[src/rtl/multicycle_control_unit.sv]
// Multicycle MIPS-style control FSM: FETCH/DECODE/EXEC/MEM/WB/HALT.
// Ports: CLK/RST (sync, active-high), instr/ihit/dhit/zero in;
//   memory requests, datapath enables/selects, halt/buserr, state out.
module multicycle_control_unit #(
  parameter int MUL_LAT     = 4,
  parameter int MEM_TIMEOUT = 0
) (
  input  logic        CLK,
  input  logic        RST,
  input  logic [31:0] instr,
  input  logic        ihit,
  input  logic        dhit,
  input  logic        zero,
  output logic        iread,
  output logic        dread,
  output logic        dwrite,
  output logic        IRWr,
  output logic        PCWr,
  output logic        RegWr,
  output logic        ALUSrc,
  output logic        MemtoReg,
  output logic        ExtOp,
  output logic [1:0]  RegDst,
  output logic [1:0]  PCSrc,
  output logic [3:0]  ALUCtr,
  output logic        halt,
  output logic        buserr,
  output logic [2:0]  state
);

  typedef enum logic [2:0] {
    FETCH  = 3'd0,
    DECODE = 3'd1,
    EXEC   = 3'd2,
    MEM    = 3'd3,
    WB     = 3'd4,
    HALT   = 3'd5
  } state_t;

  typedef enum logic [3:0] {
    K_ALU,
    K_MULT,
    K_BEQ,
    K_BNE,
    K_J,
    K_JAL,
    K_JR,
    K_LW,
    K_SW,
    K_STOP,
    K_BAD
  } kind_t;

  localparam logic [3:0] A_SLL  = 4'd0;
  localparam logic [3:0] A_SRL  = 4'd1;
  localparam logic [3:0] A_ADD  = 4'd2;
  localparam logic [3:0] A_SUB  = 4'd3;
  localparam logic [3:0] A_AND  = 4'd4;
  localparam logic [3:0] A_OR   = 4'd5;
  localparam logic [3:0] A_XOR  = 4'd6;
  localparam logic [3:0] A_NOR  = 4'd7;
  localparam logic [3:0] A_SLT  = 4'd8;
  localparam logic [3:0] A_SLTU = 4'd9;
  localparam logic [3:0] A_MUL  = 4'd10;

  localparam logic [3:0] MUL_LD = 4'(MUL_LAT - 1);
  localparam logic [7:0] TMO    = 8'(MEM_TIMEOUT);

  state_t     st;
  state_t     st_n;
  logic       berr;
  logic       berr_n;

  // opcode/funct captured when the fetch completes
  logic [5:0] ir_op;
  logic [5:0] ir_fn;

  // latched control word
  kind_t      cw_kind;
  logic [3:0] cw_alu;
  logic       cw_src;
  logic       cw_ext;
  logic       cw_rdst;
  logic       cw_m2r;

  logic [3:0] mcnt;
  logic [7:0] wcnt;

  kind_t      d_kind;
  logic [3:0] d_alu;
  logic       d_src;
  logic       d_ext;
  logic       d_rdst;
  logic       d_m2r;

  logic       tmo;
  logic       unused_ok;

  assign unused_ok = ^instr[25:6];
  assign state     = st;
  assign buserr    = berr;

  // fires on the last allowed wait cycle; a hit that cycle wins
  assign tmo = (TMO != 8'd0) && (wcnt + 8'd1 == TMO);

  always_comb begin
    d_kind = K_BAD;
    d_alu  = A_SLL;
    d_src  = 1'b0;
    d_ext  = 1'b0;
    d_rdst = 1'b0;
    d_m2r  = 1'b0;
    unique case (ir_op)
      6'h00: begin
        d_kind = K_ALU;
        d_rdst = 1'b1;
        unique case (ir_fn)
          6'h00: d_alu = A_SLL;
          6'h02: d_alu = A_SRL;
          6'h08: d_kind = K_JR;
          6'h18: begin
            d_kind = K_MULT;
            d_alu  = A_MUL;
          end
          6'h20, 6'h21: d_alu = A_ADD;
          6'h22, 6'h23: d_alu = A_SUB;
          6'h24: d_alu = A_AND;
          6'h25: d_alu = A_OR;
          6'h26: d_alu = A_XOR;
          6'h27: d_alu = A_NOR;
          6'h2a: d_alu = A_SLT;
          6'h2b: d_alu = A_SLTU;
          default: d_kind = K_BAD;
        endcase
      end
      6'h02: d_kind = K_J;
      6'h03: d_kind = K_JAL;
      6'h04: begin
        d_kind = K_BEQ;
        d_alu  = A_SUB;
        d_ext  = 1'b1;
      end
      6'h05: begin
        d_kind = K_BNE;
        d_alu  = A_SUB;
        d_ext  = 1'b1;
      end
      6'h09: begin
        d_kind = K_ALU;
        d_alu  = A_ADD;
        d_src  = 1'b1;
        d_ext  = 1'b1;
      end
      6'h0a: begin
        d_kind = K_ALU;
        d_alu  = A_SLT;
        d_src  = 1'b1;
        d_ext  = 1'b1;
      end
      6'h0c: begin
        d_kind = K_ALU;
        d_alu  = A_AND;
        d_src  = 1'b1;
      end
      6'h0d: begin
        d_kind = K_ALU;
        d_alu  = A_OR;
        d_src  = 1'b1;
      end
      6'h0e: begin
        d_kind = K_ALU;
        d_alu  = A_XOR;
        d_src  = 1'b1;
      end
      // LUI: the ALU shifts the zero-extended immediate
      6'h0f: begin
        d_kind = K_ALU;
        d_alu  = A_SLL;
        d_src  = 1'b1;
      end
      6'h23: begin
        d_kind = K_LW;
        d_alu  = A_ADD;
        d_src  = 1'b1;
        d_ext  = 1'b1;
        d_m2r  = 1'b1;
      end
      6'h2b: begin
        d_kind = K_SW;
        d_alu  = A_ADD;
        d_src  = 1'b1;
        d_ext  = 1'b1;
      end
      6'h3f: d_kind = K_STOP;
      default: d_kind = K_BAD;
    endcase
  end

  always_comb begin
    st_n     = st;
    berr_n   = berr;
    iread    = 1'b0;
    dread    = 1'b0;
    dwrite   = 1'b0;
    IRWr     = 1'b0;
    PCWr     = 1'b0;
    RegWr    = 1'b0;
    ALUSrc   = 1'b0;
    MemtoReg = 1'b0;
    ExtOp    = 1'b0;
    RegDst   = 2'd0;
    PCSrc    = 2'd0;
    ALUCtr   = 4'd0;
    halt     = 1'b0;
    unique case (st)
      FETCH: begin
        iread = 1'b1;
        if (ihit) begin
          IRWr = 1'b1;
          PCWr = 1'b1;
          st_n = DECODE;
        end else if (tmo) begin
          st_n   = HALT;
          berr_n = 1'b1;
        end
      end
      DECODE: begin
        unique case (d_kind)
          K_STOP: st_n = HALT;
          K_BAD: begin
            st_n   = HALT;
            berr_n = 1'b1;
          end
          default: st_n = EXEC;
        endcase
      end
      EXEC: begin
        ALUCtr = cw_alu;
        ALUSrc = cw_src;
        ExtOp  = cw_ext;
        if (mcnt == 4'd0) begin
          unique case (cw_kind)
            K_BEQ: begin
              PCWr  = zero;
              PCSrc = zero ? 2'd1 : 2'd0;
              st_n  = FETCH;
            end
            K_BNE: begin
              PCWr  = !zero;
              PCSrc = !zero ? 2'd1 : 2'd0;
              st_n  = FETCH;
            end
            K_J: begin
              PCWr  = 1'b1;
              PCSrc = 2'd2;
              st_n  = FETCH;
            end
            K_JAL: begin
              PCWr   = 1'b1;
              PCSrc  = 2'd2;
              RegWr  = 1'b1;
              RegDst = 2'd2;
              st_n   = FETCH;
            end
            K_JR: begin
              PCWr  = 1'b1;
              PCSrc = 2'd3;
              st_n  = FETCH;
            end
            K_LW, K_SW: st_n = MEM;
            default: st_n = WB;
          endcase
        end
      end
      MEM: begin
        dread  = (cw_kind == K_LW);
        dwrite = (cw_kind == K_SW);
        if (dhit) begin
          st_n = (cw_kind == K_LW) ? WB : FETCH;
        end else if (tmo) begin
          st_n   = HALT;
          berr_n = 1'b1;
        end
      end
      WB: begin
        RegWr    = 1'b1;
        MemtoReg = cw_m2r;
        RegDst   = {1'b0, cw_rdst};
        st_n     = FETCH;
      end
      HALT: halt = 1'b1;
      default: begin
        st_n   = HALT;
        berr_n = 1'b1;
      end
    endcase
  end

  always_ff @(posedge CLK) begin
    if (RST) begin
      st      <= FETCH;
      berr    <= 1'b0;
      ir_op   <= 6'd0;
      ir_fn   <= 6'd0;
      cw_kind <= K_ALU;
      cw_alu  <= 4'd0;
      cw_src  <= 1'b0;
      cw_ext  <= 1'b0;
      cw_rdst <= 1'b0;
      cw_m2r  <= 1'b0;
      mcnt    <= 4'd0;
      wcnt    <= 8'd0;
    end else begin
      st   <= st_n;
      berr <= berr_n;
      if (st == FETCH && ihit) begin
        ir_op <= instr[31:26];
        ir_fn <= instr[5:0];
      end
      if (st == DECODE) begin
        cw_kind <= d_kind;
        cw_alu  <= d_alu;
        cw_src  <= d_src;
        cw_ext  <= d_ext;
        cw_rdst <= d_rdst;
        cw_m2r  <= d_m2r;
        mcnt    <= (d_kind == K_MULT) ? MUL_LD : 4'd0;
      end else if (st == EXEC && mcnt != 4'd0) begin
        mcnt <= mcnt - 4'd1;
      end
      if (st_n != st) begin
        wcnt <= 8'd0;
      end else if ((st == FETCH && !ihit) ||
                   (st == MEM && !dhit)) begin
        wcnt <= wcnt + 8'd1;
      end
    end
  end

endmodule

[config.mk]
export PLATFORM = ihp-sg13g2
export DESIGN_NAME = multicycle_control_unit
export DESIGN_NICKNAME = d
export VERILOG_FILES = /design/src/rtl/multicycle_control_unit.sv
export SDC_FILE = /design/constraint.sdc
export NUM_CORES = 1
export LEC_CHECK = 0
export BUFFER_PORTS_ARGS = -buffer_cell sg13g2_buf_2
export CAP_MARGIN = 10
export CORE_MARGIN = 24
export CORE_UTILIZATION = 55
export CTS_BUF_LIST = sg13g2_buf_4
export CTS_CLUSTER_SIZE = 8
export DETAILED_ROUTE_END_ITERATION = 6
export GPL_ROUTABILITY_DRIVEN = 1
export PLACE_DENSITY_LB_ADDON = 0.2
export SLEW_MARGIN = 30
export SYNTH_ARGS = -nofsm -noshare
export SYNTH_HDL_FRONTEND = slang
export SYNTH_SLANG_ARGS = --single-unit
[constraint.sdc]
create_clock -name CLK -period 3 [get_ports CLK]
set_input_delay 0.6 -clock CLK [delete_from_list [all_inputs] [get_ports CLK]]
set_output_delay 0.6 -clock CLK [all_outputs]
set_load 0.01 [all_outputs]
## Word-level counts from Yosys, hierarchy flattened

Index checks and enable logic that the tools add are counted.

- $add $sub $neg: 1
- $mul: 0
- Div/mod/pow operators: 0
- $lt $le $gt $ge: 0
- Equal/unequal tests: 45
- Shift operators: 0
- Multiplexer cells: 44
- Bitwise operators: 2
- Reduce and logical (&&, ||, !) cells: 25

Operators with widths:

| operator | number |
|---|---|
| 6-bit == test (second input constant) | 13 |
| 6-bit by 4-bit == test with 1-bit output (second input constant) | 7 |
| 4-bit one-hot mux with 10 select lines | 1 |
| 4-bit one-hot mux with 9 select lines | 1 |
| 4-bit one-hot mux with 7 select lines | 1 |
| 1-bit 2-to-1 mux | 19 |
| 6-bit by 2-bit == test with 1-bit output (second input constant) | 3 |
| 3-bit one-hot mux with 6 select lines | 1 |
| 4-bit by 3-bit == test with 1-bit output (second input constant) | 4 |
| 3-bit 2-to-1 mux | 5 |
| 4-bit == test (second input constant) | 3 |
| 6-bit by 3-bit == test with 1-bit output (second input constant) | 2 |
| 6-bit zero test | 2 |
| 4-bit 2-to-1 mux | 3 |
| 4-bit one-hot mux with 3 select lines | 1 |
| 12-bit OR reduction | 1 |
| 2-bit OR reduction | 6 |
| 6-bit OR reduction | 2 |
| 2-bit 2-to-1 mux | 5 |
| 5-bit OR reduction | 2 |
| 4-bit by 2-bit == test with 1-bit output (second input constant) | 2 |
| 2-bit one-hot mux with 4 select lines | 1 |
| 8-bit OR reduction | 1 |
| 3-bit by 2-bit == test with 1-bit output (second input constant) | 2 |
| 21 further kinds | 29 |

- Flip-flop bits (word level): 32
- Bits in latches: 0
- Bits in writable memories: 0
- Bits in read-only memories: 0
- Input bits: 37
- Memories kept: 0

## Logic depth before layout (Yosys ltp)

Gate-level depths: netlist of the first run.

- Word-level depth: 8
- Mapped depth: 7
- Depth with buffers taken out: 6

## Least setup slack after synthesis of the first run

Ideal clock, no wire load.

- Kind: in2out
- From: input port ihit
- To: output port PCWr
- Arrival time: 1065 ps
- Required time: 2400 ps
- Setup slack: 1335 ps
- Stages: 4
- Buffers on the path: 1
- Path through: nand2_1 inv_1 buf_1 a21o_1

- Word-level cells in the longest chain between the ends: 2

Ends and longest elaborated chain:

| what | RTL line | RTL |
|---|---|---|
| start: declaration | 11 | `input logic ihit,` |
| 1-bit 2-to-1 mux | 218 | `if (ihit) begin` |
| 1-bit one-hot mux with 2 select lines | 215 | `unique case (st)` |
| end: declaration | 18 | `output logic PCWr,` |

Every way passes these cells.

## Worst setup path in the final report of the first run

- From: register st[0], in the netlist state[0]
- To: output port RegWr

- Word-level cells in the longest chain between the ends: 2
- Elaborated cells between the ends (all ways): 3
- Classes of those cells: eq/ne (2); mux (1)

Ends and longest elaborated chain:

| what | RTL line | RTL |
|---|---|---|
| start: declaration | 69 | `state_t st;` |
| start signal: assignment | 314 | `st <= st_n;` |
| 3-bit == test or 3-bit by 2-bit == test with 1-bit output (tied branches) | 215 |  |
| 1-bit one-hot mux with 2 select lines (*) | 215 |  |
| end: declaration | 19 | `output logic RegWr,` |

Every way passes the cells marked *; elsewhere a longest branch is shown, timed or not.

==> results of run 1 <==
==> metrics by stage <==
step	utilization (%)	total power, uW	setup WS, ns	cell area, um^2	instances
after floorplan	-	1270	1.34	4100	311
after global placement	66.4	1430	1.14	4400	351
after detailed placement	66.4	1440	1.13	4400	351
after CTS	68.3	1660	1.05	4530	360
after global routing	68.3	1770	0.921	4530	360
final	68.3	1650	1.07	4530	360
==> registers in the layout (all words and copies together) (netlist names) <==
| name | count |
|---|---|
| cw_rdst | 1 |
| cw_src | 1 |
| mcnt | 4 |
| cw_alu | 4 |
| state | 3 |
| cw_m2r | 1 |
| cw_ext | 1 |
| buserr | 1 |
| ir_fn | 6 |
| cw_kind | 4 |
| ir_op | 6 |
==> power by group through the flow <==
stage	combinational (uW)	sequential [uW]	clock (uW)
after floorplan	466	807	0
after global placement	597	831	0
after detailed placement	607	836	0
after CTS	609	830	219
after global routing	691	843	238
final	608	829	209
==> path summary, 6_finish.rpt <==
check / start / endpoint / slack, ns / cells past startpoint
max: state[0] / RegWr / 1.07 / 7
max reg2reg: state[0] / state[1] / 1.57 / 7
min: cw_m2r / cw_m2r / 0.30 / 2
min reg2reg: cw_m2r / cw_m2r / 0.30 / 2
==> cell type report <==
type	count	area share [%]
clock buffers	9	2.88
inverters	12	1.44
multi-input cells	219	45.5
flip-flops and latches	32	34.6
tie cells	32	5.13
repair buffers	56	10.5
==> metal layers <==
| layer | GRT usage [%] | routed length (um) | vias to the layer above |
|---|---|---|---|
| Metal1 | - | - | 1120 |
| Metal2 | 17.2 | 3890 | 943 |
| Metal3 | 9.65 | 3290 | 82 |
| Metal4 | 0 | 504 | 0 |
| Metal5 | 0 | 0 | - |
==> kinds of logic (layout without fill, tap and decap cells) <==
logic type	count (synthesis)	after routing	share of synthesized area (%)
AO/OA/AOI/OAI	65	65	16.8
XOR/XNOR	3	3	1.12
other	1	32	0.187
AND/OR/NAND/NOR	151	151	35.3
buffers and inverters	28	77	6.14
flip-flops	32	32	40.5
==> cell usage in the layout, fill, tap and decap left out, drive strengths merged, types with 7 or more instances in the layout <==
cell type	Yosys	final
a221oi	7	7
nor2b	9	9
nor3	16	16
dfrbpq	32	32
a21oi	30	30
tiehi	1	32
and2	20	20
nand2	41	41
nand2b	12	12
o21ai	20	20
nor2	25	25
inv	12	12
buf	16	65
==> worst register-to-register path, stage delays in order, from the launching register on <==
cell and delay [ns]:
dfrbpq_1 0.28, nor2b_2 0.21, nor2b_2 0.17, buf_1 0.17, buf_1 0.19, nand2b_1 0.09, o21ai_1 0.10, and2_1 0.11
==> Yosys cell counts <==
master    instances
nand2_1          41
dfrbpq_1         32
a21oi_1          30
nor2_1           23
o21ai_1          20
and2_1           19
nor3_1           14
inv_1            12
nand2b_1         12
buf_1             9
a221oi_1          7
nor2b_1           7
nand3_1           6
nand4_1           6
a21o_1            4
a22oi_1           4
buf_2             4
and3_1            3
buf_8             3
nand3b_1          3
nor4_2            3
or2_1             3
xnor2_1           3
and4_1            2
nor2_2            2
nor2b_2           2
nor3_2            2
nor4_1            2
and2_2            1
tiehi             1
==> impl_metrics.json, run 1 <==
{
  "status": "completed",
  "dp_hpwl_um": 6230,
  "wl_um": 7680,
  "gp_congestion": 0.527,
  "seqPwrFrac_pct": 50.4,
  "arrival_ns": 1.33,
  "synthTopCellsByArea": "dfrbpq_1, nand2_1, a21oi_1",
  "power_density_mw_per_mm2": 363,
  "fp.dieH_um": 132,
  "cp.required_ns": 2.40,
  "diodes": 0,
  "nets": 399,
  "io_buffers": 38,
  "synth_seq_area_share_pct": 40.5,
  "crit_fanout": 8,
  "startpoint_type": "flop",
  "cts_tree": "done",
  "slew_violations": 0,
  "setup_viol": 0,
  "track_usage_pct": 6.49,
  "numCtsBuffers": 9,
  "drtIter0Drc": 244,
  "cp_cell_sequence": "nor2_2, and2_1, nand2_1, nor3_2, and4_1, or2_1, buf_2",
  "finalHoldViolCount": 0,
  "drv_fanout": 0,
  "hold_class": "flop to flop",
  "p_clk_share_pct": 12.7,
  "ys_warn_count": 1,
  "start_util_pct": 58.4,
  "via_per_inst": 5.96,
  "clk_pin_slew_worst_paths_ns": 0.04,
  "grt_pass1_wl_um": 13000,
  "ant_nets": 0,
  "drc": 0,
  "p_leak_uw": 0.147,
  "die_area_mm2": 0.0174,
  "clockBufferDepth": 2,
  "fillCellCount": 352,
  "switchingPower_uw": 555,
  "slowest_stage": "dfrbpq_1",
  "cp_top_family": "simple AND/OR/NAND/NOR gates",
  "grt_max_degree": 9,
  "maxCapViolations": 0,
  "intPower_uw": 1090,
  "rsz0062_at_grt": "no",
  "cts-hold-fix-buffers": 0,
  "wl_per_cell_um": 21.3,
  "synth_top_area_share_pct": 40.5,
  "cts_max_level": 3,
  "path_buf_inv": 1,
  "finalCritPeriodShare_pct": 64.2,
  "firstDrtPassIters": 4,
  "grt_pass1_vias": 2117,
  "core_mm2": 0.00663,
  "drive_above_1_share_pct": 15.8,
  "postCtsResizedCells": 0,
  "rows": 21,
  "multi_input_area_mm2": 0.00206,
  "die_w_um": 132,
  "synth_top_area_cell": "dfrbpq_1",
  "period_minus_slack_ns": 1.93,
  "ir_drop_mv": 2.26,
  "cts-root-buf": "buf_4",
  "crit_type": "flop to output pin",
  "whs_ns": 0.301,
  "p_comb_share_pct": 36.9,
  "antenna_found_initial": 0,
  "area_delta_synth_final_pct": 17.0,
  "avgSynthCellArea_um2": 13.8,
  "worstMarginPinSlew_ns": 0.223,
  "ios": 59,
  "switching_share_pct": 33.7,
  "synth_cell_types": 30,
  "num_vias": 2145,
  "finalClockSkew_ns": 0.00711,
  "syn-instance-count": 280,
  "fmax_mhz": 519,
  "max-slew-margin-rel_pct": 91.1,
  "postCtsSetupBuffers": 0,
  "ys_ff_latch": 32,
  "seq_area_mm2": 0.00157,
  "grt_remaining_overflow": 0,
  "tns_ns": 0,
  "end_kind": "output pin",
  "cts_num_sinks": 32,
  "tap_cells": 0,
  "clock_latency_ns": 0.22,
  "synth_area_mm2": 0.00387,
  "critPathMaxStageDelay_ns": 0.26
}
No activity file was read; power rests on OpenSTA's default activity.
==> inputs of run 2 (changes only) <==
- clock period: 3 -> 1.9 ns (I/O delays scaled with it)
==> run 2 against run 1 <==
  * Critical path depth unchanged
  * Register-to-register slack worse by 1.1 ns
  * Sequential share of layout area down 0.12 points
  * First-iteration DRC count down 23%
  * Via count down 1.2%
  * Global-route usage down 0.30 points
  * Count of clock-buffer cells in the layout unchanged
  * Sequential cell count unchanged
  * Combinational power up 62%
  * Utilization up 0.25 points
  * Final cell count up 0.56%
  * Clock skew down 0.0025 ns
  * Critical path type unchanged
  * Critical endpoint unchanged
  * Largest power group unchanged
  * Highest routed layer is now Metal5
==> impl_metrics.json, run 2 (synthesis results as in run 1) <==
{
  "rows": 21,
  "finalHoldViolCount": 0,
  "drv_fanout": 0,
  "num_vias": 2120,
  "p_leak_uw": 0.145,
  "diodes": 0,
  "cp.required_ns": 1.52,
  "finalClockSkew_ns": 0.00457,
  "hold_class": "flop to flop",
  "fillCellCount": 364,
  "place_ws_ns": 0.457,
  "grt_max_degree": 9,
  "cp_cell_sequence": "nor2_2, and2_1, nand2_1, nor3_2, and4_1, or2_1, buf_2",
  "numCtsBuffers": 9,
  "largest_registers": "ir_fn: 6 flops, ir_op: 6 flops",
  "area_delta_synth_final_pct": 17.4,
  "clock_latency_ns": 0.22,
  "finish.instance_area_mm2": 0.00455,
  "crit_fanout": 8,
  "postCtsSetupBuffers": 0,
  "worstMarginPinSlew_ns": 0.212,
  "arrival_ns": 1.30,
  "die_area_mm2": 0.0174,
  "crit_type": "flop to output pin",
  "ant_nets": 0,
  "final_cell_mix": "nand2_1, buf_2, dfrbpq_1, tiehi, a21oi_1",
  "drive_above_1_share_pct": 16.0,
  "end_kind": "output pin",
  "max-slew-margin-rel_pct": 91.6,
  "status": "completed",
  "cts_max_level": 3,
  "maxCapViolations": 0,
  "finalCritPeriodShare_pct": 88.4,
  "cts_num_sinks": 32,
  "cts-hold-fix-buffers": 0,
  "ir_drop_mv": 4.80,
  "wl_um": 7710,
  "fp.dieH_um": 132,
  "startpoint_type": "flop",
  "path_buf_inv": 1,
  "grt_remaining_overflow": 0,
  "period_minus_slack_ns": 1.68,
  "grt_pass1_wl_um": 12400,
  "dp_hpwl_um": 6290,
  "io_buffers": 38,
  "wl_per_cell_um": 21.3,
  "setup_slack_ns": 0.220,
  "critPathMaxStageDelay_ns": 0.26,
  "firstDrtPassIters": 4,
  "clk_pin_slew_worst_paths_ns": 0.04,
  "slew_violations": 0,
  "utilization_pct": 68.6,
  "track_usage_pct": 6.19,
  "clockBufferDepth": 2,
  "rsz0062_at_grt": "no",
  "cp_top_family": "simple AND/OR/NAND/NOR gates",
  "ios": 59,
  "gp_congestion": 0.528,
  "layout_commonest_cell": "nand2_1",
  "power.total_uw": 2620,
  "postCtsResizedCells": 0,
  "fmax_mhz": 595,
  "post_dp_cell_area_mm2": 0.00442,
  "slowest_stage": "dfrbpq_1",
  "cts-root-buf": "buf_4",
  "grt_pass1_vias": 2093,
  "antenna_found_initial": 0,
  "cts_tree": "done",
  "nets": 401,
  "drtIter0Drc": 187,
  "die_w_um": 132,
  "start_util_pct": 58.4,
  "setup_viol": 0,
  "core_mm2": 0.00663,
  "rrSetupSlack_ns": 0.46,
  "tap_cells": 0,
  "via_per_inst": 5.86,
  "drc": 0,
  "power_density_mw_per_mm2": 575,
  "tns_ns": 0
}
==> run 2: cell types whose count changed in the layout (fill, tap and decap cells not counted), sizes merged <==
| cell | previous run | this run |
|---|---|---|
| buf | 65 | 67 |
==> run 2: worst paths after layout <==
kind                            startpoint        to  cells past startpoint
worst max-delay path              state[2]     RegWr                      7
worst min-delay path                cw_src    cw_src                      2
worst max register to register    ir_op[1]  state[1]                      8
worst min register to register      cw_src    cw_src                      2
==> run 2: area by class of cell <==
class                   count  area (um^2)  share of cell area, %
multi-input cells         219         2060                   45.3
inverters                  12         65.3                   1.44
flip-flops and latches     32         1570                   34.5
tie cells                  32          232                   5.11
repair buffers             58          492                   10.8
clock buffers               9          131                   2.87
==> run 2: routing by layer <==
metal   track usage (%)  up-vias  wire length, um
Metal1                -     1126                -
Metal2             16.3      936             4100
Metal3             9.29       54             3320
Metal4                0        4              287
Metal5                0        -                5
==> run 2: metrics by stage <==
step / hold slack (ns) / instances
final: 0.298 / 362
after global routing: 0.285 / 362
after CTS: 0.296 / 362
after detailed placement: 0.288 / 353
after global placement: 0.283 / 353
after floorplan: 0.272 / 311
==> run 2: worst reg2reg max path, stage by stage (launching register included) <==
cell and delay (ns):
dfrbpq_1 0.20, buf_1 0.15, buf_1 0.14, nand2b_1 0.11, a21oi_1 0.08, a221oi_1 0.22
o21ai_1 0.18, o21ai_1 0.13, and2_1 0.11
==> run 2: report_power, final <==
part | internal, uW | switching, uW
clock | 173 | 150
combinational | 391 | 596
sequential | 1170 | 139
total | 1730 | 885
==> inputs of run 3 (changes only) <==
- ABC_AREA: unset -> 1
- SKIP_LAST_GASP: unset -> 1
==> run 3 against run 2 <==
  * Clock power increased by 1%
  * Register-to-register slack worse by 0.06 ns
  * Synthesized cell count decreased by 1.4%
  * Worst hold slack got worse by 0.0053 ns
  * Sequential share of layout area rose by 1.7 points
  * Critical path depth down 1
  * Combinational power is 3.0% lower
  * Final cell count shrank 0.83%
  * Clock skew about the same
  * Largest cell class unchanged
  * Largest power group unchanged
  * Highest routed layer is now Metal4
==> impl_metrics.json, run 3 <==
{
  "ant_nets": 0,
  "power_density_mw_per_mm2": 604,
  "hold_class": "flop to flop",
  "end_kind": "output pin",
  "crit_type": "flop to output pin",
  "layout_commonest_cell": "inv_1",
  "ir_drop_mv": 4.04,
  "ios": 59,
  "worstMarginPinSlew_ns": 0.264,
  "cts-root-buf": "buf_4",
  "dp_hpwl_um": 6120,
  "antenna_found_initial": 0,
  "grt_remaining_overflow": 0,
  "nets": 398,
  "max-slew-margin-rel_pct": 89.5,
  "tns_ns": 0,
  "synth_area_mm2": 0.00359,
  "ys_ff_latch": 32,
  "cts_tree": "done",
  "synthTopCellsByArea": "dfrbpq_1, nor2_1, o21ai_1",
  "fillCellCount": 326,
  "synth_top_area_cell": "dfrbpq_1",
  "path_buf_inv": 2,
  "via_per_inst": 5.62,
  "firstDrtPassIters": 4,
  "critPathMaxStageDelay_ns": 0.24,
  "grt_pass1_vias": 2091,
  "synth_common_cells": "inv_1, nor2_1, dfrbpq_1, nand2_1, o21ai_1",
  "drive_above_1_share_pct": 15.3,
  "finalHoldViolCount": 0,
  "fmax_mhz": 613,
  "clock_latency_ns": 0.22,
  "io_buffers": 38,
  "track_usage_pct": 6.51,
  "slew_violations": 0,
  "finalCritPeriodShare_pct": 85.9,
  "cts_num_sinks": 32,
  "syn-instance-count": 276,
  "rsz0062_at_grt": "no",
  "period_minus_slack_ns": 1.63,
  "slowest_stage": "dfrbpq_1",
  "crit_fanout": 8,
  "ys_warn_count": 1,
  "grt_max_degree": 9,
  "p_leak_uw": 0.127,
  "drc": 0,
  "finalClockSkew_ns": 0.00418,
  "cts_max_level": 3,
  "synth_top_area_share_pct": 43.7,
  "cp_top_family": "simple AND/OR/NAND/NOR gates",
  "arrival_ns": 1.25,
  "tap_cells": 0,
  "core_mm2": 0.00610,
  "postCtsSetupBuffers": 0,
  "numCtsBuffers": 9,
  "maxCapViolations": 0,
  "num_vias": 2017,
  "synth_most_common_cell": "inv_1",
  "fin_cells": 359,
  "synth_cell_types": 26,
  "drv_fanout": 0,
  "synth_seq_area_share_pct": 43.7,
  "final_cell_mix": "inv_1, nor2_1, buf_2",
  "diodes": 0,
  "wl_per_cell_um": 20.6,
  "grt_pass1_wl_um": 12000,
  "drtIter0Drc": 128,
  "startpoint_type": "flop",
  "status": "completed",
  "avgSynthCellArea_um2": 13.0,
  "synth_ff_type": "dfrbpq_1",
  "wl_um": 7410,
  "die_area_mm2": 0.0166,
  "setup_viol": 0,
  "fp.dieH_um": 129,
  "start_util_pct": 58.9,
  "clk_pin_slew_worst_paths_ns": 0.04,
  "cp.required_ns": 1.52,
  "placedCellCount": 350,
  "gp_congestion": 0.463,
  "cp_cell_sequence": "nor2_1, nand2_1, nor2_2, inv_1, nand3b_1, buf_2",
  "clockBufferDepth": 2,
  "rows": 20,
  "die_w_um": 129,
  "largest_registers": "ir_fn: 6 flops, ir_op: 6 flops",
  "area_delta_synth_final_pct": 20.7
}
-- run 3: path summary, 6_finish.rpt --
check             endpoint  cells past startpoint  slack [ns]  startpoint
hold reg to reg    mcnt[3]                      2        0.29     mcnt[3]
setup reg to reg  state[2]                     11        0.40    ir_op[1]
hold / removal     mcnt[3]                      2        0.29     mcnt[3]
setup / recovery      PCWr                      6        0.27    state[0]
-- run 3: cell type report --
| type | count | area (um^2) | area share (%) |
|---|---|---|---|
| Clock buffer | 9 | 131 | 3.02 |
| Inverter | 41 | 223 | 5.15 |
| Multi-Input combinational cell | 198 | 1770 | 40.8 |
| Sequential cell | 32 | 1570 | 36.2 |
| Tie cell | 32 | 232 | 5.36 |
| Timing Repair Buffer | 47 | 410 | 9.47 |
-- run 3: where the power goes --
part	switching (uW)	internal, uW
logic	602	354
registers	120	1210
clock network	154	173
total	877	1740
-- run 3: what timing repair did --
action / 4_1_cts / 5_1_grt
resized for setup: 0 / 1
hold buffers: 0 / 0
setup endpoints to repair: 0 / 1
endpoints found under the hold margin: 0 / 0
-- run 3: kinds of logic after synthesis --
| group | count (synthesis) | synth area share (%) |
|---|---|---|
| other | 1 | 0.202 |
| buffers and inverters | 45 | 7.08 |
| xor gates and xnor gates | 2 | 0.809 |
| DFF | 32 | 43.7 |
| and+or+nand+nor | 136 | 32.2 |
| AOI/OAI and AO/OA | 60 | 16.1 |
-- run 3: metrics by stage --
| step | utilization, % | power, uW | cell area (um^2) | hold slack [ns] | worst slack, ns |
|---|---|---|---|---|---|
| after global routing | 71.0 | 2790 | 4330 | 0.285 | 0.0763 |
| after floorplan | - | 1990 | 3810 | 0.257 | 0.429 |
| after global placement | 68.8 | 2240 | 4190 | 0.280 | 0.451 |
| after detailed placement | 68.8 | 2280 | 4190 | 0.287 | 0.441 |
| after CTS | 70.9 | 2610 | 4320 | 0.297 | 0.192 |
| final | 71.0 | 2620 | 4330 | 0.293 | 0.268 |
-- run 3: worst min-delay path, stage by stage (launching register included) --
cell	delay (ns)
dfrbpq_1	0.17
inv_1	0.04
nor3_1	0.04
-- run 3: metal layers --
layer | routed length (um) | vias to the layer above | track usage, %
Metal2 | 3800 | 902 | 16.2
Metal1 | - | 1074 | -
Metal3 | 3390 | 41 | 10.5
Metal4 | 215 | 0 | 0
Metal5 | 0 | - | 0
